[src/rtl/spi_pkt_controller.sv]
`default_nettype none
// ============================================================================
// Module   : spi_pkt_controller
// Function : Decodes SPI byte packets into synth divider writes, IQ FIFO
//            bursts and status readback (FIFO space, drop/error counters).
// Revision : 1.0 - initial release
// ============================================================================
module spi_pkt_controller #(
   parameter int         FIFO_AW   = 12,
   parameter int         N_SYNTH   = 2,
   parameter logic [7:0] SYNC_BYTE = 8'hA5,
   localparam int        C_SEL_W   = $clog2((N_SYNTH < 2) ? 2 : N_SYNTH)
) (
   input  logic               clk,
   input  logic               rst,
   input  logic [7:0]         spi_c_data_in,
   input  logic               spi_c_data_stb,
   input  logic               spi_tsx_start,
   output logic [7:0]         spi_c_data_out,
   input  logic [FIFO_AW-1:0] fifo_space_free,
   input  logic               fifo_full,
   output logic [7:0]         fifo_data_in,
   output logic               fifo_wr,
   output logic [7:0]         freq_data,
   output logic [C_SEL_W-1:0] freq_sel,
   output logic               freq_wr_divr,
   output logic               freq_wr_divf,
   output logic               pkt_err
);

   localparam int         C_SPACE_BYTES = (FIFO_AW + 7) / 8;
   localparam int         C_SPACE_W     = 8 * C_SPACE_BYTES;
   localparam logic [7:0] C_LAST_SPACE  = 8'(C_SPACE_BYTES - 1);

   typedef enum logic [3:0] {
      S_IDLE  = 4'd0,
      S_TYPE  = 4'd1,
      S_LEN   = 4'd2,
      S_SPACE = 4'd3,
      S_CHAN  = 4'd4,
      S_DIVR  = 4'd5,
      S_DIVF  = 4'd6,
      S_DATA  = 4'd7,
      S_STAT  = 4'd8
   } state_t;

   state_t               r_state, w_state;
   logic [7:0]           r_type, w_type;
   logic [7:0]           r_rem, w_rem;
   logic [C_SEL_W-1:0]   r_chan, w_chan;
   logic                 r_bad, w_bad;
   logic [C_SPACE_W-1:0] r_space, w_space;
   logic [7:0]           r_idx, w_idx;
   logic [7:0]           r_drop_cnt, w_drop_cnt;
   logic [7:0]           r_err_cnt, w_err_cnt;
   logic [7:0]           r_data_out, w_data_out;
   logic [7:0]           r_fifo_data, w_fifo_data;
   logic                 r_fifo_wr, w_fifo_wr;
   logic [7:0]           r_freq_data, w_freq_data;
   logic [C_SEL_W-1:0]   r_freq_sel, w_freq_sel;
   logic                 r_divr, w_divr;
   logic                 r_divf, w_divf;
   logic                 r_pkt_err, w_pkt_err;
   logic [C_SPACE_W-1:0] w_space_ext;

   assign w_space_ext = C_SPACE_W'(fifo_space_free);

   function automatic logic [7:0] sat_inc(input logic [7:0] v);
      return (v == 8'hFF) ? v : v + 8'd1;
   endfunction

   always_comb begin
      w_state     = r_state;
      w_type      = r_type;
      w_rem       = r_rem;
      w_chan      = r_chan;
      w_bad       = r_bad;
      w_space     = r_space;
      w_idx       = r_idx;
      w_drop_cnt  = r_drop_cnt;
      w_err_cnt   = r_err_cnt;
      w_data_out  = r_data_out;
      w_fifo_data = r_fifo_data;
      w_freq_data = r_freq_data;
      w_freq_sel  = r_freq_sel;
      w_fifo_wr   = 1'b0;
      w_divr      = 1'b0;
      w_divf      = 1'b0;
      w_pkt_err   = 1'b0;

      // A new transaction always wins, even over a coincident strobe.
      if (spi_tsx_start) begin
         w_state    = S_TYPE;
         w_data_out = SYNC_BYTE;
         if (r_state != S_IDLE) begin
            w_pkt_err = 1'b1;
            w_err_cnt = sat_inc(r_err_cnt);
         end
      end else if (spi_c_data_stb) begin
         case (r_state)
            S_TYPE: begin
               w_type  = spi_c_data_in;
               w_state = S_LEN;
            end
            S_LEN: begin
               w_idx = 8'd0;
               case (r_type)
                  8'd0: begin
                     w_state    = S_SPACE;
                     w_space    = w_space_ext << 8;
                     w_data_out = w_space_ext[C_SPACE_W-1 -: 8];
                  end
                  8'd1: w_state = S_CHAN;
                  8'd2: begin
                     w_rem   = spi_c_data_in;
                     w_state = (spi_c_data_in == 8'd0) ? S_IDLE : S_DATA;
                  end
                  8'd3: begin
                     w_state    = S_STAT;
                     w_data_out = r_drop_cnt;
                  end
                  default: begin
                     w_state   = S_IDLE;
                     w_pkt_err = 1'b1;
                     w_err_cnt = sat_inc(r_err_cnt);
                  end
               endcase
            end
            S_SPACE: begin
               w_idx = r_idx + 8'd1;
               if (r_idx == C_LAST_SPACE) begin
                  w_state = S_IDLE;
               end else begin
                  w_data_out = r_space[C_SPACE_W-1 -: 8];
                  w_space    = r_space << 8;
               end
            end
            S_CHAN: begin
               w_chan  = spi_c_data_in[C_SEL_W-1:0];
               w_bad   = (spi_c_data_in >= 8'(N_SYNTH));
               w_state = S_DIVR;
               if (spi_c_data_in >= 8'(N_SYNTH)) begin
                  w_pkt_err = 1'b1;
                  w_err_cnt = sat_inc(r_err_cnt);
               end
            end
            S_DIVR: begin
               w_freq_data = spi_c_data_in;
               w_freq_sel  = r_chan;
               w_divr      = !r_bad;
               w_state     = S_DIVF;
            end
            S_DIVF: begin
               w_freq_data = spi_c_data_in;
               w_freq_sel  = r_chan;
               w_divf      = !r_bad;
               w_state     = S_IDLE;
            end
            S_DATA: begin
               w_rem      = r_rem - 8'd1;
               w_data_out = w_space_ext[7:0];
               if (!fifo_full) begin
                  w_fifo_data = spi_c_data_in;
                  w_fifo_wr   = 1'b1;
               end else begin
                  w_drop_cnt = sat_inc(r_drop_cnt);
               end
               if (r_rem == 8'd1) begin
                  w_state = S_IDLE;
               end
            end
            S_STAT: begin
               if (r_idx == 8'd0) begin
                  w_data_out = r_err_cnt;
                  w_idx      = 8'd1;
               end else begin
                  w_drop_cnt = 8'd0;
                  w_err_cnt  = 8'd0;
                  w_state    = S_IDLE;
               end
            end
            default: begin
               w_state = r_state;
            end
         endcase
      end
   end

   always_ff @(posedge clk) begin
      if (rst) begin
         r_state     <= S_IDLE;
         r_type      <= 8'd0;
         r_rem       <= 8'd0;
         r_chan      <= '0;
         r_bad       <= 1'b0;
         r_space     <= '0;
         r_idx       <= 8'd0;
         r_drop_cnt  <= 8'd0;
         r_err_cnt   <= 8'd0;
         r_data_out  <= 8'd0;
         r_fifo_data <= 8'd0;
         r_fifo_wr   <= 1'b0;
         r_freq_data <= 8'd0;
         r_freq_sel  <= '0;
         r_divr      <= 1'b0;
         r_divf      <= 1'b0;
         r_pkt_err   <= 1'b0;
      end else begin
         r_state     <= w_state;
         r_type      <= w_type;
         r_rem       <= w_rem;
         r_chan      <= w_chan;
         r_bad       <= w_bad;
         r_space     <= w_space;
         r_idx       <= w_idx;
         r_drop_cnt  <= w_drop_cnt;
         r_err_cnt   <= w_err_cnt;
         r_data_out  <= w_data_out;
         r_fifo_data <= w_fifo_data;
         r_fifo_wr   <= w_fifo_wr;
         r_freq_data <= w_freq_data;
         r_freq_sel  <= w_freq_sel;
         r_divr      <= w_divr;
         r_divf      <= w_divf;
         r_pkt_err   <= w_pkt_err;
      end
   end

   assign spi_c_data_out = r_data_out;
   assign fifo_data_in   = r_fifo_data;
   assign fifo_wr        = r_fifo_wr;
   assign freq_data      = r_freq_data;
   assign freq_sel       = r_freq_sel;
   assign freq_wr_divr   = r_divr;
   assign freq_wr_divf   = r_divf;
   assign pkt_err        = r_pkt_err;

endmodule
`default_nettype wire

[config.mk]
export PLATFORM = ihp-sg13g2
export DESIGN_NAME = spi_pkt_controller
export DESIGN_NICKNAME = d
export VERILOG_FILES = /design/src/rtl/spi_pkt_controller.sv
export SDC_FILE = /design/constraint.sdc
export NUM_CORES = 1
export LEC_CHECK = 0
export BUFFER_PORTS_ARGS = -buffer_cell sg13g2_buf_1
export CAP_MARGIN = 25
export CORE_AREA = 35 35 158 161
export CTS_BUF_LIST = sg13g2_buf_2
export DETAILED_ROUTE_END_ITERATION = 8
export DIE_AREA = 0 0 193 196
export GPL_TIMING_DRIVEN = 0
export PLACE_DENSITY = 0.81
export SETUP_SLACK_MARGIN = 0.4
export SYNTH_ARGS = -nofsm -noshare
export SYNTH_HDL_FRONTEND = slang
export SYNTH_SLANG_ARGS = --single-unit
[constraint.sdc]
create_clock -name clk -period 2.6 [get_ports clk]
set_input_delay 0.13 -clock clk [delete_from_list [all_inputs] [get_ports clk]]
set_output_delay 0.13 -clock clk [all_outputs]
set_load 0.01 [all_outputs]
==> impl_metrics.ini, run 1 <==
[status]
status = finished with violations
violations = max-fanout violations

[clocking]
clkLatencyLatePin_ns = 0.35
cts_resized = 0
cts_tree = built
cts.sinks = 83
cts_inserted_buffers = 17
holdBufCountCts = 8
cts_max_level = 4
clk_pin_slew_ns = 0.07
root_buffer = buf_2
cts_buffer_depth = 2
cts_setup_buffers = 0

[sta]
setup_viol = 0
skew_ns = 0.01103
tightest_slew_ns = 0.4793
hold_viol_final = 0
period_needed_ns = 2.051
timing.hold.ws_ns = 0.03216
fin_setup_tns_ns = 0
slew_headroom_pct = 80.88
drv_fanout = 1
final_max_slew_viol_count = 0
finalCritPeriodShare_pct = 78.89
grt_setup_unrepaired = no
max_freq_mhz = 487.6

[worst_setup_path]
start_kind = flip-flop
worst_ep_arrival_time_ns = 2.28
cp_max_fo = 8
cp.required_ns = 2.83
reg2reg_depth = 12
r2r_start = r_state[3]$_SDFFE_PP0P_
crit_type = reg -> reg
timing.reg2reg.setup_slack_ns = 0.55
worstReg2RegEnd = spi_c_data_out[5]$_SDFFE_PP0P_
worst_setup_path_end_kind = flip-flop

[floorplanning]
io_pins = 54
coreArea_um2 = 14860
die_y_um = 196
die_w_um = 193
taps = 0
start_util_pct = 59.39
die_area_um2 = 37830
fp-row-count = 32

[logic_synthesis]
avgSynthCellArea_um2 = 14.89
synth_cell_types = 33
ys_seq_elements = 83
ys_seq_area_share_pct = 46.07
synthCells = 593
ys_warn_count = 1
netlist_area_um2 = 8827

[detailed_routing]
dr.pass1.iters = 5
wire_per_inst_um = 26.01
ant_nets = 0
wl_metal3_um = 8956
routed-wl-metal4_um = 1386
vias = 4914
drt-initial-drc-count = 343
wl_um = 20600
viasPerCell = 6.205
drc = 0
wl_metal2_um = 10240

[min_path]
hp-start = spi_c_data_in[7]
hold_class = in -> reg
hold_end = fifo_data_in[7]$_SDFFE_PP0P_
min_path_cells = 3

[grt]
grt_pass1_vias = 4733
grt_util_all_layers_pct = 7.315
grt_pass1_wl_um = 31860
overflow = 0
antenna_found_initial = 0
grt_max_degree = 17

[layout]
drive_gt1_share_pct = 5.177
nNetsFinal = 806
fillers = 740
areaGrowthSynthToFinish_pct = 17.37
finalInstanceArea_um2 = 10360
antenna_cells = 0
instances_no_fill = 792

[job]
drv_cap = 0

[power_and_ir_drop]
swShare_pct = 17.32
p_int_mw = 1.928
p_total_mw = 2.332
leakagePower_nw = 321.0
clock_power_share_pct = 18.7
seq_power_share_pct = 74.2
p_comb_share_pct = 7.1
powerDensity_nw_per_um2 = 225.1
ir_drop_v = 0.004730
p_sw_mw = 0.4039

[placed_design]
placement.io_buffers = 50
placed_cell_area_um2 = 9988
gp_congestion = 0.5029
place_inst = 753
hpwl_um = 16460
==> power by group through the flow <==
| stage | clock network (mW) | registers (mW) | logic (mW) |
|---|---|---|---|
| after floorplan | 0 | 1.77 | 0.0973 |
| after detailed placement | 0 | 1.77 | 0.152 |
| after global placement | 0 | 1.77 | 0.144 |
| after CTS | 0.452 | 1.73 | 0.160 |
| final | 0.436 | 1.73 | 0.165 |
| after global routing | 0.501 | 1.73 | 0.181 |
==> state kept, by name (all words and copies together), names as in the netlist <==
name / count
freq_data: 8
freq_wr_divr: 1
r_state: 4
r_chan: 1
spi_c_data_out: 8
r_drop_cnt: 8
r_bad: 1
freq_sel: 1
r_rem: 8
fifo_data_in: 8
fifo_wr: 1
r_err_cnt: 8
r_space: 8
pkt_err: 1
r_type: 8
r_idx: 8
freq_wr_divf: 1
==> metal layers <==
layer	track usage [%]	share of wire, %
Metal2	17.95	50
Metal3	11.52	43
Metal4	0.4092	6.7
Metal5	0	0.092
==> layout make-up <==
class	instances	area [µm²]	share of cell area (%)
buffer	43	424.6	4.098
clock buffer	17	154.2	1.489
clock inverter	13	70.76	0.6830
inverter	23	125.2	1.208
multi-input combinational	443	4204	40.58
sequential	83	4066	39.25
tie	83	602.4	5.814
timing repair buffer	87	713.1	6.883
==> cell usage in the layout (no fill, tap or decap), drive strengths merged, types with 13 or more instances in the layout <==
cell type,instances
buf,138
nand2,85
dfrbpq,83
tiehi,83
a21oi,81
nor2,45
o21ai,43
inv,36
nand2b,24
nand3,23
nor3,22
nand4,13
==> logic make-up after synthesis <==
family                 after synthesis  share of synthesized area, %
AND/OR/NAND/NOR                    281                         28.70
AO/OA/AOI/OAI                      150                         16.46
flip-flops                          83                         46.07
buffers and inverters               66                         6.228
multiplexers                        12                         2.467
other                                1                       0.08222
==> worst max path at each step <==
stage,start,endpoint,slack (ns),cells past startpoint
after global routing,r_state[3]$_SDFFE_PP0P_,spi_c_data_out[6]$_SDFFE_PP0P_,0.42,12
after floorplan,r_idx[3]$_SDFFE_PP0P_,spi_c_data_out[5]$_SDFFE_PP0P_,1.23,8
after detailed placement,r_state[3]$_SDFFE_PP0P_,spi_c_data_out[6]$_SDFFE_PP0P_,0.65,12
after global placement,r_idx[3]$_SDFFE_PP0P_,spi_c_data_out[4]$_SDFFE_PP0P_,0.98,8
after CTS,r_state[3]$_SDFFE_PP0P_,spi_c_data_out[6]$_SDFFE_PP0P_,0.61,12
final,r_state[3]$_SDFFE_PP0P_,spi_c_data_out[5]$_SDFFE_PP0P_,0.55,12
==> critical path: stages (launching register included) <==
cell and delay, ns:
dfrbpq_1 0.24, buf_8 0.09, buf_1 0.14, nor2b_1 0.08
buf_2 0.10, buf_1 0.18, a21oi_1 0.25, a221oi_1 0.18
buf_2 0.16, buf_8 0.10, buf_1 0.16, nand4_1 0.13
and3_1 0.12
==> per-stage QoR <==
step           utilization [%]  setup slack (ns)
6_report                 69.70            0.5490
5_1_grt                  69.70            0.4241
4_1_cts                  69.59            0.6094
3_5_place_dp             67.20            0.6477
3_3_place_gp             65.83            0.9770
2_1_floorplan                -             1.230
==> cell usage after synthesis <==
master / number / area (µm²)
nor4_2: 3 / 65.32
nand3b_1: 4 / 50.80
or3_1: 4 / 50.80
and3_1: 8 / 101.6
nor2b_2: 1 / 12.70
dfrbpq_1: 83 / 4066
nor4_1: 5 / 54.43
o21ai_1: 43 / 390.1
or2_1: 7 / 63.50
or4_1: 7 / 101.6
buf_2: 9 / 81.65
nand2b_1: 24 / 217.7
buf_8: 5 / 117.9
nor2_2: 2 / 21.77
nand2_2: 1 / 10.89
nor3_1: 22 / 199.6
a21o_1: 6 / 76.20
a22oi_1: 12 / 130.2
nand4_1: 13 / 141.5
a21oi_1: 80 / 725.8
and2_1: 12 / 108.9
nor2b_1: 11 / 99.79
tiehi: 1 / 7.258
a21oi_2: 1 / 14.52
buf_4: 2 / 29.03
mux2_1: 12 / 217.7
nand3_1: 23 / 208.7
nor2_1: 43 / 312.1
buf_1: 27 / 196.0
nand2_1: 84 / 609.6
a221oi_1: 8 / 116.1
and4_1: 7 / 101.6
inv_1: 23 / 125.2
Note: power is estimated with default switching activity, not from simulation.
==> inputs of run 2 (changes only) <==
--- a/config.mk
+++ b/config.mk
@@ -7,12 +7,12 @@
 export LEC_CHECK = 0
 export BUFFER_PORTS_ARGS = -buffer_cell sg13g2_buf_1
 export CAP_MARGIN = 25
-export CORE_AREA = 35 35 158 161
+export CORE_AREA = 35 35 163 166
 export CTS_BUF_LIST = sg13g2_buf_2
 export DETAILED_ROUTE_END_ITERATION = 8
-export DIE_AREA = 0 0 193 196
+export DIE_AREA = 0 0 198 201
 export GPL_TIMING_DRIVEN = 0
-export PLACE_DENSITY = 0.81
+export PLACE_DENSITY = 0.79
 export SETUP_SLACK_MARGIN = 0.4
 export SYNTH_ARGS = -nofsm -noshare
 export SYNTH_HDL_FRONTEND = slang
==> constraint.sdc (replaced) <==
create_clock -name clk -period 1.8 [get_ports clk]
set_input_delay 0.09 -clock clk [delete_from_list [all_inputs] [get_ports clk]]
set_output_delay 0.09 -clock clk [all_outputs]
set_load 0.01 [all_outputs]
==> run 2 against run 1 <==
Against the previous run: the run still ends with max-fanout violations unresolved; sequential share of layout area down 4.7 points; clock skew is 0.013 ns higher; count of clock-buffer cells in the layout stayed put; cell area rose by 14%; via count up 17%; power rose by 49%; combinational power rose by 93%; clock power grew 51%; routed wire length up 23%; hold slack better by 0.0069 ns.
==> impl_metrics.ini, run 2 (synthesized netlist as in run 1, its figures left out) <==
[status]
status = finished with violations
violations = max-fanout violations

[worst_setup_path]
cp.required_ns = 2.02
crit_type = reg -> reg
worst_setup_path_end_kind = flip-flop
start_kind = flip-flop
reg2reg_depth = 10
cp_common_cell = nor4_2
cp_cell_sequence = or4_1 -> nor4_2 -> buf_4 -> buf_8 -> o21ai_1 -> nor4_2 -> buf_2 -> buf_1 -> nand4_1 -> nand2b_1
worst_ep_arrival_time_ns = 1.84
cpMaxStageDelayCell = or4_1
timing.reg2reg.setup_slack_ns = 0.18
cp_max_fo = 4
slowest_delay_ns = 0.21
worstReg2RegEnd = r_state[2]$_SDFFE_PP0P_
r2r_start = r_idx[4]$_SDFFE_PP0P_

[floorplanning]
die_area_um2 = 39800
die_y_um = 201
start_util_pct = 55.42
coreArea_um2 = 15930
fp-row-count = 33
io_pins = 54
taps = 0
die_w_um = 198

[clocking]
cts_tree = built
cts_inserted_buffers = 17
cts_buffer_depth = 2
cts_max_level = 4
cts.sinks = 83
clkLatencyLatePin_ns = 0.35
clk_pin_slew_ns = 0.07
root_buffer = buf_2

[placed_design]
place_inst = 753
placement.io_buffers = 50
hpwl_um = 16430
gp_congestion = 0.5086
place_ws_ns = -0.1170

[grt]
grt.busiest_layer = Metal2
gr-usage-metal3_pct = 11.29
grt_util_all_layers_pct = 7.438
grt_use_metal2_pct = 19.09
overflow = 0
grt_pass1_wl_um = 34180
grtUsagemetal4_pct = 0.2778
grt_max_degree = 17
antenna_found_initial = 0
grt_pass1_vias = 5007

[min_path]
hold_class = in -> reg
hp-start = spi_c_data_in[2]
hold_end = freq_data[2]$_SDFFE_PP0P_
min_path_cells = 3

[layout]
antenna_cells = 0
areaGrowthSynthToFinish_pct = 33.75
drive_gt1_share_pct = 17.31
final_common_cell = buf_1
nNetsFinal = 892
instances_no_fill = 878
fillers = 680
layout_common_cells = buf_1, tiehi, dfrbpq_1

[detailed_routing]
ant_nets = 0
wl_metal2_um = 11850
wire_per_inst_um = 28.76
drt-initial-drc-count = 547
wl_metal3_um = 10110
wl_um = 25250
viasPerCell = 6.522
vias = 5726
routed-wl-metal4_um = 3150
drc = 0
dr.pass1.iters = 5

[power_and_ir_drop]
p_total_mw = 3.477
leakagePower_nw = 336.5
ir_drop_v = 0.004628
powerDensity_nw_per_um2 = 294.5

[sta]
setup_viol = 0
hold_viol_final = 0
max_freq_mhz = 617.2
final_max_slew_viol_count = 0
skew_ns = 0.02365
layout_setup_ws_ns = 0.1797
grt_setup_unrepaired = yes
period_needed_ns = 1.620
tightest_slew_ns = 0.4941
slew_headroom_pct = 80.29
drv_fanout = 1
fin_setup_tns_ns = 0
finalCritPeriodShare_pct = 90.02

[job]
drv_cap = 0
==> run 2: layout make-up <==
class | count | area [µm²] | share of cell area, %
repair buffers | 173 | 1742 | 14.75
multi-input cells | 443 | 4489 | 38.02
clock buffers | 17 | 154.2 | 1.306
tie cells | 83 | 602.4 | 5.102
inverters | 23 | 127.0 | 1.076
plain buffers | 43 | 542.5 | 4.595
clock inverters | 13 | 70.76 | 0.5994
flip-flops and latches | 83 | 4079 | 34.55
==> run 2: critical path: cells and delay by family (launching register included) <==
family                 cells  cell delay (ns)
buffers and inverters      4             0.49
AND/OR/NAND/NOR            5             0.74
AO/OA/AOI/OAI              1             0.08
flip-flops                 1             0.20
==> run 2: power by group <==
part	total, mW	internal, mW	switching, mW
Sequential	2.50	2.49	0.00884
Combinational	0.319	0.128	0.191
Clock	0.657	0.206	0.450
Total	3.48	2.83	0.650
==> run 2: how the worst max path moves through the flow <==
| stage | startpoint | to | slack [ns] | cells after the start |
|---|---|---|---|---|
| 2_1_floorplan | r_idx[3]$_SDFFE_PP0P_ | spi_c_data_out[5]$_SDFFE_PP0P_ | 0.43 | 8 |
| 4_1_cts | r_idx[4]$_SDFFE_PP0P_ | spi_c_data_out[6]$_SDFFE_PP0P_ | 0.26 | 11 |
| 6_report | r_idx[4]$_SDFFE_PP0P_ | r_state[2]$_SDFFE_PP0P_ | 0.18 | 10 |
| 3_5_place_dp | r_state[0]$_SDFFE_PP0P_ | spi_c_data_out[4]$_SDFFE_PP0P_ | -0.12 | 13 |
| 5_1_grt | r_idx[4]$_SDFFE_PP0P_ | r_state[2]$_SDFFE_PP0P_ | 0.11 | 10 |
| 3_3_place_gp | r_idx[3]$_SDFFE_PP0P_ | spi_c_data_out[4]$_SDFFE_PP0P_ | 0.17 | 8 |
==> run 2: repair_timing <==
| item | in CTS | in global routing |
|---|---|---|
| setup buffers | 41 | 39 |
| gates resized for setup | 75 | 64 |
| pin swaps | 22 | 46 |
| hold buffers | 12 | 3 |
| endpoints found under the setup margin | 60 | 76 |
| endpoints found under the hold margin | 17 | 4 |
==> run 2: layer usage <==
layer   vias up  share of wire, %
Metal2     2600                47
Metal1     2613                 -
Metal5        -              0.56
Metal4       19                12
Metal3      494                40
==> run 2: stage by stage <==
| step | utilization, % | hold WS, ns | area [µm²] |
|---|---|---|---|
| floorplan | - | 0.1958 | 9422 |
| global placement | 61.44 | 0.2793 | 9785 |
| detailed placement | 62.71 | 0.2825 | 9988 |
| CTS | 69.56 | 0.006813 | 11080 |
| global route | 74.13 | 0.001006 | 11810 |
| finish | 74.13 | 0.03903 | 11810 |
==> inputs of run 3 (changes only) <==
--- a/config.mk
+++ b/config.mk
@@ -7,12 +7,12 @@
 export LEC_CHECK = 0
 export BUFFER_PORTS_ARGS = -buffer_cell sg13g2_buf_1
 export CAP_MARGIN = 25
-export CORE_AREA = 35 35 163 166
+export CORE_AREA = 35 35 158 161
 export CTS_BUF_LIST = sg13g2_buf_2
 export DETAILED_ROUTE_END_ITERATION = 8
-export DIE_AREA = 0 0 198 201
+export DIE_AREA = 0 0 193 196
 export GPL_TIMING_DRIVEN = 0
-export PLACE_DENSITY = 0.79
+export PLACE_DENSITY = 0.81
 export SETUP_SLACK_MARGIN = 0.4
 export SYNTH_ARGS = -nofsm -noshare
 export SYNTH_HDL_FRONTEND = slang
==> constraint.sdc (replaced) <==
create_clock -name clk -period 1.5 [get_ports clk]
set_input_delay 0.075 -clock clk [delete_from_list [all_inputs] [get_ports clk]]
set_output_delay 0.075 -clock clk [all_outputs]
set_load 0.01 [all_outputs]
==> run 3 against run 2 <==
Against the previous run: the flow finishes with violations (max-fanout violations, negative setup slack); cell area rose by 5.4%; via count rose by 7.0%; cell count increased by 1.7%; non-clock buffer count grew 15; sequential power up 20%; largest power group unchanged.
==> impl_metrics.ini, run 3 (synthesized netlist as in run 1, its figures left out) <==
[status]
status = finished with violations
violations = max-fanout violations, negative setup slack

[sta]
tightest_slew_ns = 0.3708
drv_fanout = 1
slew_headroom_pct = 85.21
max_freq_mhz = 620.5
grt_setup_unrepaired = yes
layout_setup_ws_ns = -0.1115
skew_ns = 0.02051
setup_viol = 38
hold_viol_final = 0
period_needed_ns = 1.611
final_max_slew_viol_count = 0
finalCritPeriodShare_pct = 107.4

[power_and_ir_drop]
powerDensity_nw_per_um2 = 337.2
ir_drop_v = 0.004077
leakagePower_nw = 262.3

[floorplanning]
die_area_um2 = 37830
start_util_pct = 59.39
die_w_um = 193
io_pins = 54
taps = 0
die_y_um = 196
coreArea_um2 = 14860
fp-row-count = 32

[layout]
instances_no_fill = 893
post-route-util_pct = 83.75
nNetsFinal = 907
drive_gt1_share_pct = 23.40
final_common_cell = buf_1
fillers = 479
areaGrowthSynthToFinish_pct = 41.03
layout_common_cells = buf_1, tiehi, dfrbpq_1
antenna_cells = 0

[grt]
antenna_found_initial = 0
grt_pass1_vias = 5323
grt_util_all_layers_pct = 8.546
grt_max_degree = 17
grt_pass1_wl_um = 37200
overflow = 0

[clocking]
cts_max_level = 4
cts_inserted_buffers = 17
clk_pin_slew_ns = 0.09
cts_tree = built
root_buffer = buf_2
cts_buffer_depth = 2
clkLatencyLatePin_ns = 0.36
cts.sinks = 83

[worst_setup_path]
reg2reg_depth = 13
cp-endpoint = r_idx[4]$_SDFFE_PP0P_
cp.required_ns = 1.73
crit_type = reg -> reg
worst_ep_arrival_time_ns = 1.84
cp-startpoint = r_idx[5]$_SDFFE_PP0P_
worst_setup_path_end_kind = flip-flop
r2r_start = r_idx[5]$_SDFFE_PP0P_
cp_max_fo = 8
worstReg2RegEnd = r_idx[4]$_SDFFE_PP0P_
start_kind = flip-flop
timing.reg2reg.setup_slack_ns = -0.11

[detailed_routing]
wire_per_inst_um = 31.49
wl_um = 28120
viasPerCell = 6.863
vias = 6129
drt-initial-drc-count = 622
drc = 0
ant_nets = 0
dr.pass1.iters = 4

[placed_design]
hpwl_um = 16840
placement.io_buffers = 50
place_inst = 753
gp_congestion = 0.5084

[min_path]
hold_class = in -> reg

[job]
drv_cap = 0
==> run 3: cell count changes in the layout (fill, tap and decap cells not counted), moves of 5 or more <==
cell,previous run,this run
nand2_2,15,34
buf_16,1,6
nand2_1,70,51
a21oi_1,59,44
a21oi_2,22,37
buf_8,28,36
buf_1,137,132
==> run 3: routing by layer <==
metal / share of wire, % / routed length [µm] / GRT usage, % / up-vias
Metal4: 16 / 4423 / 0.9889 / 31
Metal5: 0.52 / 147 / 0.08399 / -
Metal2: 45 / 12580 / 21.64 / 2812
Metal3: 39 / 10980 / 12.42 / 642
Metal1: - / - / - / 2644
==> run 3: worst min path at each step <==
stage,start,endpoint,cells after the start
final,spi_c_data_in[2],r_type[2]$_SDFFE_PP0P_,3
after global routing,spi_c_data_in[2],r_type[2]$_SDFFE_PP0P_,3
after CTS,spi_c_data_in[1],fifo_data_in[1]$_SDFFE_PP0P_,3
after detailed placement,fifo_space_free[3],r_space[11]$_SDFFE_PP0P_,3
after global placement,fifo_space_free[6],r_space[14]$_SDFFE_PP0P_,3
after floorplan,spi_c_data_in[1],fifo_data_in[1]$_SDFFE_PP0P_,2
==> run 3: critical path: stages (launching register included) <==
cell	delay [ns]
dfrbpq_2	0.22
or4_1	0.20
nor4_2	0.14
buf_2	0.13
buf_8	0.08
buf_8	0.07
buf_16	0.07
buf_16	0.06
a22oi_1	0.07
nand2b_1	0.12
buf_8	0.11
buf_1	0.08
a21oi_2	0.06
a21oi_1	0.06
==> run 3: area by class of cell <==
type	count	area (µm²)	area share [%]
repair buffers	188	2145	17.23
multi-input cells	443	4661	37.44
clock inverters	13	70.76	0.5684
flip-flops and latches	83	4079	32.76
clock buffers	17	154.2	1.239
inverters	23	127.0	1.020
tie cells	83	602.4	4.839
plain buffers	43	609.6	4.897
==> run 3: stage by stage <==
step / total power, mW / TNS (ns) / hold slack [ns] / area, µm² / worst slack, ns
2_1_floorplan: 3.237 / 0 / 0.1808 / 9547 / 0.1335
3_3_place_gp: 3.316 / -1.642 / 0.2658 / 9910 / -0.1108
3_5_place_dp: 3.332 / -9.637 / 0.2666 / 10110 / -0.5028
4_1_cts: 4.126 / 0 / 0.009282 / 11740 / 0.005084
5_1_grt: 4.299 / -4.252 / -0.01371 / 12450 / -0.1875
6_report: 4.198 / -2.678 / 0.01616 / 12450 / -0.1115
==> run 3: power breakdown <==
group / switching (mW) / total (mW) / internal (mW)
Combinational: 0.238 / 0.398 / 0.160
Sequential: 0.0107 / 3.00 / 2.99
Clock: 0.553 / 0.801 / 0.248
==> run 3: timing repair <==
action,CTS,global route
setup buffers,63,29
cloned,0,0
resized for setup,114,79
pin swaps,39,39
endpoints found under the hold margin,22,1
endpoints found under the setup margin,82,82
hold buffers,16,2
